`src/rtl/seg_scan_ctrl.sv`:
```
// Dwell-timed 7-segment anode scanner: per digit a dark blank interval followed
// by a lit interval, skipping masked digits, with a pulse on each scan wrap.
module seg_scan_ctrl #(
  parameter int NUM_DIGITS   = 8,
  parameter int CLK_DIV      = 10000,
  parameter int BLANK_CYCLES = 16,
  parameter int ACTIVE_LOW   = 1,
  localparam int IDX_W       = (NUM_DIGITS > 1) ? $clog2(NUM_DIGITS) : 1
) (
  input  logic                    clk_10Mhz,
  input  logic                    reset_n,
  input  logic                    enable,
  input  logic [NUM_DIGITS-1:0]   digit_en,
  input  logic [NUM_DIGITS*8-1:0] seg_data,
  output logic [NUM_DIGITS-1:0]   an_sel,
  output logic [7:0]              seg_out,
  output logic [IDX_W-1:0]        digit_idx,
  output logic                    frame_tick
);

  localparam int CNT_W = (CLK_DIV > 1) ? $clog2(CLK_DIV) : 1;
  localparam logic [CNT_W-1:0] LAST_CNT  = CNT_W'(CLK_DIV - 1);
  localparam logic [CNT_W-1:0] BLANK_END = CNT_W'(BLANK_CYCLES);
  // Polarity is applied only by XOR at the output registers.
  localparam logic [NUM_DIGITS-1:0] AN_OFF  = (ACTIVE_LOW != 0) ? {NUM_DIGITS{1'b1}} : {NUM_DIGITS{1'b0}};
  localparam logic [7:0]            SEG_OFF = (ACTIVE_LOW != 0) ? 8'hFF : 8'h00;

  typedef enum logic [1:0] {
    IDLE  = 2'd0,
    BLANK = 2'd1,
    SHOW  = 2'd2
  } state_t;

  state_t           state_r;
  logic [CNT_W-1:0] cnt_r;
  logic [CNT_W-1:0] cnt_inc_s;
  logic [IDX_W-1:0] first_idx_s;
  logic [IDX_W-1:0] next_idx_s;
  logic             end_dwell_s;

  function automatic logic [IDX_W-1:0] lowest_set(input logic [NUM_DIGITS-1:0] mask);
    lowest_set = {IDX_W{1'b0}};
    for (int i = NUM_DIGITS - 1; i >= 0; i--) begin
      if (mask[i]) lowest_set = IDX_W'(i);
    end
  endfunction

  // Next set bit strictly above cur, otherwise wrap to the lowest (cur itself last).
  function automatic logic [IDX_W-1:0] next_set(input logic [NUM_DIGITS-1:0] mask,
                                               input logic [IDX_W-1:0] cur);
    logic             found;
    logic [IDX_W-1:0] above;
    found = 1'b0;
    above = {IDX_W{1'b0}};
    for (int i = NUM_DIGITS - 1; i >= 0; i--) begin
      if (mask[i] && (IDX_W'(i) > cur)) begin
        above = IDX_W'(i);
        found = 1'b1;
      end
    end
    next_set = found ? above : lowest_set(mask);
  endfunction

  function automatic logic [NUM_DIGITS-1:0] one_hot(input logic [IDX_W-1:0] idx);
    for (int i = 0; i < NUM_DIGITS; i++) begin
      one_hot[i] = (IDX_W'(i) == idx);
    end
  endfunction

  // Next-digit selection and dwell counter arithmetic.
  always_comb begin
    cnt_inc_s   = cnt_r + CNT_W'(1);
    end_dwell_s = (cnt_r == LAST_CNT);
    first_idx_s = lowest_set(digit_en);
    next_idx_s  = next_set(digit_en, digit_idx);
  end

  // Scan FSM with registered anode, segment, index and wrap outputs.
  always_ff @(posedge clk_10Mhz or negedge reset_n) begin
    if (!reset_n) begin
      state_r    <= IDLE;
      cnt_r      <= {CNT_W{1'b0}};
      digit_idx  <= {IDX_W{1'b0}};
      frame_tick <= 1'b0;
      an_sel     <= AN_OFF;
      seg_out    <= SEG_OFF;
    end else begin
      case (state_r)
        IDLE: begin
          cnt_r      <= {CNT_W{1'b0}};
          frame_tick <= 1'b0;
          an_sel     <= AN_OFF;
          seg_out    <= SEG_OFF;
          if (enable && (|digit_en)) begin
            state_r   <= BLANK;
            digit_idx <= first_idx_s;
          end else begin
            state_r <= IDLE;
          end
        end
        BLANK, SHOW: begin
          if (!enable) begin
            state_r    <= IDLE;
            cnt_r      <= {CNT_W{1'b0}};
            frame_tick <= 1'b0;
            an_sel     <= AN_OFF;
            seg_out    <= SEG_OFF;
          end else if (end_dwell_s) begin
            cnt_r   <= {CNT_W{1'b0}};
            an_sel  <= AN_OFF;
            seg_out <= SEG_OFF;
            if (digit_en == {NUM_DIGITS{1'b0}}) begin
              state_r    <= IDLE;
              frame_tick <= 1'b0;
            end else begin
              state_r    <= BLANK;
              digit_idx  <= next_idx_s;
              frame_tick <= (next_idx_s <= digit_idx);
            end
          end else begin
            cnt_r      <= cnt_inc_s;
            frame_tick <= 1'b0;
            if (cnt_inc_s >= BLANK_END) begin
              state_r <= SHOW;
              // Anode drops on the next edge if its enable bit is cleared mid-dwell.
              an_sel  <= (one_hot(digit_idx) & digit_en) ^ AN_OFF;
              seg_out <= seg_data[{digit_idx, 3'b000} +: 8] ^ SEG_OFF;
            end else begin
              state_r <= BLANK;
              an_sel  <= AN_OFF;
              seg_out <= SEG_OFF;
            end
          end
        end
        default: begin
          state_r    <= IDLE;
          cnt_r      <= {CNT_W{1'b0}};
          frame_tick <= 1'b0;
          an_sel     <= AN_OFF;
          seg_out    <= SEG_OFF;
        end
      endcase
    end
  end

endmodule

```
`config.mk`:
```
export PLATFORM = ihp-sg13g2
export DESIGN_NAME = seg_scan_ctrl
export DESIGN_NICKNAME = d
export VERILOG_FILES = /design/src/rtl/seg_scan_ctrl.sv
export SDC_FILE = /design/constraint.sdc
export NUM_CORES = 1
export LEC_CHECK = 0
export BUFFER_PORTS_ARGS = -buffer_cell sg13g2_buf_4
export CAP_MARGIN = 20
export CORE_ASPECT_RATIO = 1.75
export CORE_MARGIN = 24
export CORE_UTILIZATION = 52
export CTS_BUF_LIST = sg13g2_buf_4
export DETAILED_ROUTE_END_ITERATION = 10
export PLACE_DENSITY = 0.81
export SLEW_MARGIN = 15
export SYNTH_ARGS = -nofsm -noshare
export SYNTH_HDL_FRONTEND = slang
export SYNTH_SLANG_ARGS = --single-unit
```
`constraint.sdc`:
```
create_clock -name clk_10Mhz -period 1.4 [get_ports clk_10Mhz]
set_input_delay 0.14 -clock clk_10Mhz [delete_from_list [all_inputs] [get_ports clk_10Mhz]]
set_output_delay 0.14 -clock clk_10Mhz [all_outputs]
set_load 0.005 [all_outputs]
```
## After elaboration in Yosys (flattened, before gate mapping)

Cells that the tools add are included.

| storage, ports and cells | value |
|---|---|
| logic and storage cells | 98 |
| input bits | 75 |
| output and inout port bits | 20 |
| bits in registers | 36 |

| operators by class | value |
|---|---|
| equal/unequal tests | 14 |
| multiplexer cells | 49 |
| add/subtract/negate cells | 1 |
| order comparisons | 9 |
| shifts and indexed selects | 1 |
| bitwise gates (word level) | 3 |
| reduce and logical (&&, ||, !) cells | 15 |

Operator list:

| kind | count |
|---|---|
| 2-to-1 mux 8 bit | 8 |
| variable part select 64 x 7 -> 8 bit | 1 |
| 2-to-1 mux 3 bit | 20 |
| 2-to-1 mux 14 bit | 3 |
| inverter 8 bit | 2 |
| adder 14 x 1 -> 14 bit, second input constant | 1 |
| == test 14 bit, second input constant | 1 |
| greater-or-equal comparator 14 x 5 -> 1 bit, second input constant | 1 |
| 2-to-1 mux 1 bit | 13 |
| == test 3 bit, first input constant | 4 |
| > comparator 3 bit, first input constant | 4 |
| bitwise AND 8 bit | 1 |
| logical AND 1 bit | 8 |
| zero test 8 bit | 1 |
| inequality test 2 bit, second input constant | 4 |
| OR reduction 8 bit | 1 |
| == test 2 x 3 -> 1 bit, first input constant | 2 |
| > comparator 2 x 3 -> 1 bit, first input constant | 2 |
| 2-to-1 mux 2 bit | 3 |
| case mux 3 bit (2 select lines) | 1 |
| AND reduction 5 bit | 1 |
| case mux 2 bit (2 select lines) | 1 |
| == test 1 x 3 -> 1 bit, first input constant | 1 |
| > comparator 1 x 3 -> 1 bit, first input constant | 1 |
| 7 further kinds | 7 |

## Longest topological paths before layout

Gate-level depths: netlist of the first run.

| logic depth | value |
|---|---|
| word-level depth | 15 |
| mapped depth | 9 |
| gate-level depth less buffers | 6 |

## Worst setup path after synthesis of the first run

No wires, ideal clock.

| path | value |
|---|---|
| kind | register to register |
| from | reg cnt_r[0] |
| to | reg an_sel[6] |
| data required time | 1.283 ns |
| buffers on the path | 3 |
| setup time | 0.117 ns |
| period minus slack after synthesis | 1.276 ns |
| data arrival time | 1.159 ns |
| slack | 0.124 ns |
| cell stages (with the launch flop) | 10 |
| path through | dfrbpq_1 and4_1 buf_2 and4_1 buf_1 and2_1 or3_1 buf_4 nor2_2 and3_1 |

| on the way | value |
|---|---|
| cells in the longest elaborated chain, start to end | 6 |
| elaborated cells between the ends (all ways) | 7 |
| classes of those cells | add/sub (1); order compare (1); eq/ne (1); mux (4) |

RTL lines:

| element | RTL line | source |
|---|---|---|
| start, declared | 35 | `logic [CNT_W-1:0] cnt_r;` |
| start signal, assigned | 82 | `cnt_r <= {CNT_W{1'b0}};` |
| start signal, assigned | 90 | `cnt_r <= {CNT_W{1'b0}};` |
| start signal, assigned | 104 | `cnt_r <= {CNT_W{1'b0}};` |
| adder 14 x 1 -> 14 bit | 72 | `cnt_inc_s = cnt_r + CNT_W'(1);` |
| greater-or-equal comparator 14 x 5 -> 1 bit | 123 | `if (cnt_inc_s >= BLANK_END) begin` |
| 2-to-1 mux 8 bit | 123 |  |
| 2-to-1 mux 8 bit * | 108 | `end else if (end_dwell_s) begin` |
| 2-to-1 mux 8 bit * | 102 | `if (!enable) begin` |
| 2-to-1 mux 8 bit * | 88 | `case (state_r)` |
| end signal, assigned | 126 | `an_sel <= (one_hot(digit_idx) & digit_en) ^ AN_OFF;` |
| end, declared | 15 | `output logic [NUM_DIGITS-1:0] an_sel,` |

Mark *: on every way between the ends. The rest lies on a longest branch, timed or not.
A chain may end at the register's enable or synchronous reset.

## Final worst setup path of the first run

| path | value |
|---|---|
| from | reg cnt_r[0] |
| to | reg seg_out[7] |

| on the way | value |
|---|---|
| cells in the longest elaborated chain, start to end | 6 |
| elaborated cells between the ends (all ways) | 7 |
| classes of those cells | add/sub (1); order compare (1); eq/ne (1); mux (4) |

RTL lines:

| element | RTL line | source |
|---|---|---|
| adder 14 x 1 -> 14 bit | 72 |  |
| greater-or-equal comparator 14 x 5 -> 1 bit | 123 |  |
| 2-to-1 mux 8 bit | 123 |  |
| 2-to-1 mux 8 bit * | 108 |  |
| 2-to-1 mux 8 bit * | 102 |  |
| 2-to-1 mux 8 bit * | 88 |  |
| end signal, assigned | 127 | `seg_out <= seg_data[{digit_idx, 3'b000} +: 8] ^ SEG_OFF;` |
| end, declared | 16 | `output logic [7:0] seg_out,` |

Marks and branches as above.

==> results of run 1 <==
-- flip-flops by register name (all words and copies together) (netlist names) --
name and cells:
an_sel 8, cnt_r 14, digit_idx 3, frame_tick 1
seg_out 8, state_r 2
-- cell usage in the layout (no fill, tap or decap), types with 2 or more instances in the layout --
cell type  instances
a221oi_1           2
o21ai_1           11
nor2b_1            8
mux4_1             9
and2_1             6
and4_1             7
nand2_1           22
and3_1             5
nand2b_1           4
dfrbpq_1          36
inv_1             30
a21o_1             2
nor4_1             3
a22oi_1           11
or3_1              2
mux2_1             9
a21oi_1           18
nand3_1           10
xnor2_1            3
nor2_1            28
or2_1              5
xor2_1            11
buf_1             36
nor3_1             5
nand4_1            3
buf_4            103
-- metrics by stage --
step / setup WS (ns) / hold slack, ns / total power [µW] / utilization (%)
CTS: 0.1187 / 0.07590 / 3333 / 76.57
finish: 0.1126 / 0.07997 / 3337 / 76.57
floorplan: 0.1243 / 0.2305 / 2406 / -
global route: 0.001622 / 0.05792 / 3515 / 76.57
global placement: 0.1537 / 0.3029 / 2839 / 74.57
detailed placement: 0.1322 / 0.3078 / 2867 / 74.57
-- power by group through the flow --
stage	Sequential (µW)	Clock (µW)	Combinational (µW)
after global routing	1520	533	1460
after global placement	1530	0	1310
final	1510	474	1350
after detailed placement	1530	0	1340
after floorplan	1490	0	911
after CTS	1510	478	1340
-- critical path, stage by stage (launching register included) --
cell and delay [ns]:
dfrbpq_1 0.23, and4_1 0.24, and4_1 0.19, and2_1 0.12, or3_1 0.15, buf_1 0.16, a21oi_1 0.06
-- kinds of logic after synthesis --
kind of cell	count (synthesis)	share of synthesized area, %
flip-flops	36	42.38
AND/OR/NAND/NOR	110	23.76
XOR/XNOR	14	4.883
multiplexers	18	12.16
buffers and inverters	41	6.321
AO/OA/AOI/OAI	44	10.50
-- synth_stat cells (4+ instances only) --
master / instances / area (µm²)
dfrbpq_1: 36 / 1764
nor2_1: 28 / 203.2
inv_1: 26 / 141.5
nand2_1: 22 / 159.7
a21oi_1: 18 / 163.3
a22oi_1: 11 / 119.3
o21ai_1: 11 / 99.79
xor2_1: 11 / 159.7
buf_1: 10 / 72.58
nand3_1: 10 / 90.72
mux2_1: 9 / 163.3
mux4_1: 9 / 342.9
nor2b_1: 8 / 72.58
and4_1: 7 / 101.6
and2_1: 6 / 54.43
and3_1: 5 / 63.50
nor3_1: 5 / 45.36
or2_1: 5 / 45.36
nand2b_1: 4 / 36.29
-- metal layers --
metal   wire [µm]  vias up  track usage (%)  share of wire [%]
Metal4        454        0          0.09560                4.0
Metal2       6656     1071            24.26                 59
Metal3       4112       81            10.41                 37
Metal5          0        -                0                  0
Metal1          -     1201                -                  -
-- cell type report --
| type | count | area, µm² | area share [%] |
|---|---|---|---|
| multi-input combinational | 186 | 2136 | 36.60 |
| inverter | 27 | 148.8 | 2.550 |
| clock inverter | 4 | 21.77 | 0.3731 |
| timing repair buffer | 131 | 1635 | 28.02 |
| sequential | 36 | 1764 | 30.22 |
| clock buffer | 9 | 130.6 | 2.239 |
-- path summary, 6_finish.rpt --
path	end	slack [ns]	cells past startpoint
max	seg_out[7]$_DFF_PN1_	0.11	6
min	an_sel[0]$_DFF_PN1_	0.08	2
max reg2reg	seg_out[7]$_DFF_PN1_	0.11	6
min reg2reg	cnt_r[0]$_DFF_PN0_	0.32	1
max in group asynchronous	cnt_r[5]$_DFF_PN0_	0.81	3
min in group asynchronous	an_sel[0]$_DFF_PN1_	0.12	1
==> impl_metrics.env, run 1 <==
export IMPL_outcome="complete, no violations"
export IMPL_dpl_cell_area_um2=5683
export IMPL_grt_pass1_wl_um=17350
export IMPL_worstPathRequired_ns=1.50
export IMPL_drv_fanout=0
export IMPL_p_leak_uw=0.1454
export IMPL_placementRows=30
export IMPL_fin_crit_ns=1.287
export IMPL_setup_worst_path_start="cnt_r[0]$_DFF_PN0_"
export IMPL_die_w_um=115.6
export IMPL_sequentialPowerShare_pct=45.4
export IMPL_clock_latency_ns=0.22
export IMPL_skew_ns=0.004351
export IMPL_switching_share_pct=27.19
export IMPL_cts_root_buf="buf_4"
export IMPL_ys_warn_count=1
export IMPL_grt_overflow=0
export IMPL_postCtsSetupBuffers=0
export IMPL_cp_start_kind="register"
export IMPL_core_area_um2=7620
export IMPL_synth_seq_cells=36
export IMPL_drt_iter0_drc=187
export IMPL_postRouteAntennaNets=0
export IMPL_route_detailed_drc=0
export IMPL_slew_headroom_pct=87.63
export IMPL_p_int_uw=2429
export IMPL_setup_worst_path_class="reg2reg"
export IMPL_clkSlewWorstSetupHoldPaths_ns=0.04
export IMPL_p_per_area_nw_per_um2=571.8
export IMPL_fp_dieArea_um2=19240
export IMPL_antenna_found_initial=0
export IMPL_synth_top_flop_cell="dfrbpq_1"
export IMPL_initial_core_util_pct=54.62
export IMPL_fin_setup_tns_ns=0
export IMPL_h_tree_depth=3
export IMPL_rr_startpoint="cnt_r[0]$_DFF_PN0_"
export IMPL_cts_tree="built"
export IMPL_post_cts_resized=0
export IMPL_cts_buffer_depth=2
export IMPL_dp_cells=380
export IMPL_finalCritPeriodShare_pct=91.96
export IMPL_synth_cell_types=30
export IMPL_finalHoldViolCount=0
export IMPL_n_tap_cell=0
export IMPL_gp_congestion=0.5712
export IMPL_hold_class="in2reg"
export IMPL_firstDrtPassIters=4
export IMPL_vias_per_cell=5.987
export IMPL_cts_hold_fix_buffers=0
export IMPL_diodes=0
export IMPL_fill_cells=370
export IMPL_worstMarginPinSlew_ns=0.3101
export IMPL_fmax_mhz=776.7
export IMPL_cts_sinks=36
export IMPL_crit_fanout=7
export IMPL_endpoint_kind="register"
export IMPL_synth_nets=338
export IMPL_die_height_um=166.4
export IMPL_routed_via_count=2353
export IMPL_io_buffers=94
export IMPL_cts_buffers=9
export IMPL_setup_violations=0
export IMPL_netlist_area_um2=4162
export IMPL_hold_start="digit_en[0]"
export IMPL_seq_area_frac_synth_pct=42.38
export IMPL_power_share_combinational_pct=40.4
export IMPL_maxCapViolations=0
export IMPL_dpl_hpwl_um=9623
export IMPL_peakVddDrop_mv=12.87
export IMPL_fin_nets=466
export IMPL_ioPinCount=95
export IMPL_synthCells=263
export IMPL_drt_total_wl_um=11220
export IMPL_clkPwrFrac_pct=14.2
export IMPL_groute_usage_overall_pct=8.261
export IMPL_p_switching_uw=907.4
export IMPL_drive_gt1_share_pct=26.97
export IMPL_grt_max_degree=9
export IMPL_drt_wirelength_per_cell_um=28.56
export IMPL_stdcell_area_um2=5835
export IMPL_syn_area_per_cell_um2=15.83
export IMPL_fin_cells=393
export IMPL_cp_arrival_ns=1.39
export IMPL_grt_pass1_vias=2447
export IMPL_rsz0062_at_grt="no"
export IMPL_slew_violations=0
export IMPL_area_growth_pct=40.19
(Power assumes the default switching activity.)
==> run 2, diff against run 1 <==
- CELL_PAD_IN_SITES_DETAIL_PLACEMENT: default -> 1
- CELL_PAD_IN_SITES_GLOBAL_PLACEMENT: default -> 1
- CORE_UTILIZATION: 52 -> 40
- PLACE_DENSITY: 0.81 -> 0.82
==> run 2 against run 1 <==
  * Maximum frequency is 1.2% lower
  * Wire length is 8.4% higher
  * Sequential power hardly changed
  * Via count is 3.4% lower
  * Combinational power hardly changed
  * Final cell count is 2.0% lower
  * Core utilization is 19 points lower
==> impl_metrics.env, run 2 (synthesis results as in run 1) <==
export IMPL_outcome="complete, no violations"
export IMPL_reg2reg_depth=6
export IMPL_p_switching_uw=928.2
export IMPL_setup_worst_path_start="cnt_r[6]$_DFF_PN0_"
export IMPL_final_cell_mix="104 x buf_4, 36 x dfrbpq_1, 30 x inv_1"
export IMPL_drt_total_wl_um=12160
export IMPL_finalHoldViolCount=0
export IMPL_dpl_cell_area_um2=5643
export IMPL_place_ws_ns=0.1030
export IMPL_stdcell_area_um2=5801
export IMPL_drt_iter0_drc=168
export IMPL_p_leak_uw=0.2732
export IMPL_gp_congestion=0.5581
export IMPL_cp_arrival_ns=1.40
export IMPL_worstMarginPinSlew_ns=0.3856
export IMPL_fmax_mhz=767.8
export IMPL_cts_hold_fix_buffers=0
export IMPL_rr_startpoint="cnt_r[6]$_DFF_PN0_"
export IMPL_area_growth_pct=39.36
export IMPL_crit_fanout=4
export IMPL_setup_slack_ns=0.09749
export IMPL_grt_pass1_vias=2400
export IMPL_n_tap_cell=0
export IMPL_power_share_combinational_pct=40.3
export IMPL_setup_violations=0
export IMPL_switching_share_pct=27.72
export IMPL_route_detailed_drc=0
export IMPL_diodes=0
export IMPL_dpl_hpwl_um=10440
export IMPL_p_per_area_nw_per_um2=577.2
export IMPL_routed_via_count=2274
export IMPL_die_w_um=125.1
export IMPL_cts_sinks=36
export IMPL_worstPathRequired_ns=1.50
export IMPL_grt_overflow=0
export IMPL_r2r_end="digit_idx[0]$_DFFE_PN0P_"
export IMPL_antenna_found_initial=0
export IMPL_path_buf_inv=0
export IMPL_endpoint_kind="register"
export IMPL_p_int_uw=2420
export IMPL_vias_per_cell=5.906
export IMPL_groute_usage_overall_pct=7.417
export IMPL_h_tree_depth=3
export IMPL_slew_violations=0
export IMPL_utilization_pct=57.09
export IMPL_cp_endpoint="digit_idx[0]$_DFFE_PN0P_"
export IMPL_drt_wirelength_per_cell_um=31.59
export IMPL_drive_gt1_share_pct=30.13
export IMPL_fp_dieArea_um2=22890
export IMPL_post_cts_resized=0
export IMPL_cts_root_buf="buf_4"
export IMPL_crit_chain="nor4_1 -> and2_1 -> nand4_1 -> a21oi_1 -> o21ai_1 -> mux2_1"
export IMPL_cts_buffer_depth=2
export IMPL_ioPinCount=95
export IMPL_cp_start_kind="register"
export IMPL_clock_latency_ns=0.22
export IMPL_holdWs_ns=0.08771
export IMPL_fin_nets=458
export IMPL_slew_headroom_pct=84.62
export IMPL_clkSlewWorstSetupHoldPaths_ns=0.04
export IMPL_fin_crit_ns=1.303
export IMPL_largest_register="cnt_r"
export IMPL_postCtsSetupBuffers=0
export IMPL_clkPwrFrac_pct=14.3
export IMPL_grt_max_degree=9
export IMPL_sequentialPowerShare_pct=45.4
export IMPL_die_height_um=182.9
export IMPL_cpMaxStageDelayCell="nor4_1"
export IMPL_fin_setup_tns_ns=0
export IMPL_setup_worst_path_class="reg2reg"
export IMPL_io_buffers=94
export IMPL_cts_buffers=9
export IMPL_firstDrtPassIters=4
export IMPL_cts_tree="built"
export IMPL_crit_cells=6
export IMPL_skew_ns=0.006581
export IMPL_placementRows=35
export IMPL_critPathTopFamily="simple AND/OR/NAND/NOR gates"
export IMPL_grt_pass1_wl_um=18190
export IMPL_hold_class="in2reg"
export IMPL_drv_fanout=0
export IMPL_finalCritPeriodShare_pct=93.04
export IMPL_initial_core_util_pct=40.96
export IMPL_core_area_um2=10160
export IMPL_final_common_cell="buf_4"
export IMPL_peakVddDrop_mv=3.352
export IMPL_largestRegisters="cnt_r x14, an_sel x8, seg_out x8"
export IMPL_r2r_setup_slack_ns=0.1
export IMPL_largest_register_ffs=14
export IMPL_maxCapViolations=0
export IMPL_postRouteAntennaNets=0
export IMPL_slowest_delay_ns=0.22
export IMPL_rsz0062_at_grt="no"
[run 2: cell count changes in the layout (fill, tap and decap cells not counted)]
cell	delta
buf_2	+8
and4_2	+1
buf_1	-17
and4_1	-1
buf_4	+1
[run 2: power groups by stage]
stage                     combinational [µW]  clock [µW]  sequential [µW]
after global placement                  1340           0             1530
final                                   1350         477             1520
after floorplan                          911           0             1490
after global routing                    1470         530             1530
after detailed placement                1350           0             1540
after CTS                               1360         486             1520
[run 2: area by class of cell]
class / instances / area (µm²)
sequential: 36 / 1764
timing repair buffer: 123 / 1598
multi-input combinational: 186 / 2137
inverter: 27 / 148.8
clock inverter: 4 / 21.77
clock buffer: 9 / 130.6
fill: 708 / 4360
[run 2: worst reg2reg max path, stage by stage, from the launching register on]
cell	delay, ns
dfrbpq_1	0.21
nor4_1	0.22
and2_1	0.14
nand4_1	0.15
a21oi_1	0.11
o21ai_1	0.17
mux2_1	0.17
[run 2: through the flow]
step	cells	total power (µW)
2_1_floorplan	263	2406
3_3_place_gp	372	2869
3_5_place_dp	372	2889
4_1_cts	385	3363
5_1_grt	385	3525
6_report	385	3348
[run 2: how the worst min path moves through the flow]
stage / cells after the start / to / slack [ns] / start
final: 3 / cnt_r[3]$_DFF_PN0_ / 0.09 / enable
after global routing: 2 / an_sel[7]$_DFF_PN1_ / 0.08 / digit_en[7]
after CTS: 3 / cnt_r[3]$_DFF_PN0_ / 0.08 / enable
after detailed placement: 1 / cnt_r[0]$_DFF_PN0_ / 0.31 / cnt_r[0]$_DFF_PN0_
after global placement: 1 / cnt_r[0]$_DFF_PN0_ / 0.30 / cnt_r[0]$_DFF_PN0_
after floorplan: 1 / an_sel[0]$_DFF_PN1_ / 0.23 / digit_en[0]
[run 2: layer usage]
layer / vias up / wire, µm / GRT usage [%]
Metal4: 0 / 272 / 0.1827
Metal1: 1189 / - / -
Metal2: 1043 / 7562 / 22.01
Metal3: 42 / 4329 / 9.078
Metal5: - / 0 / 0
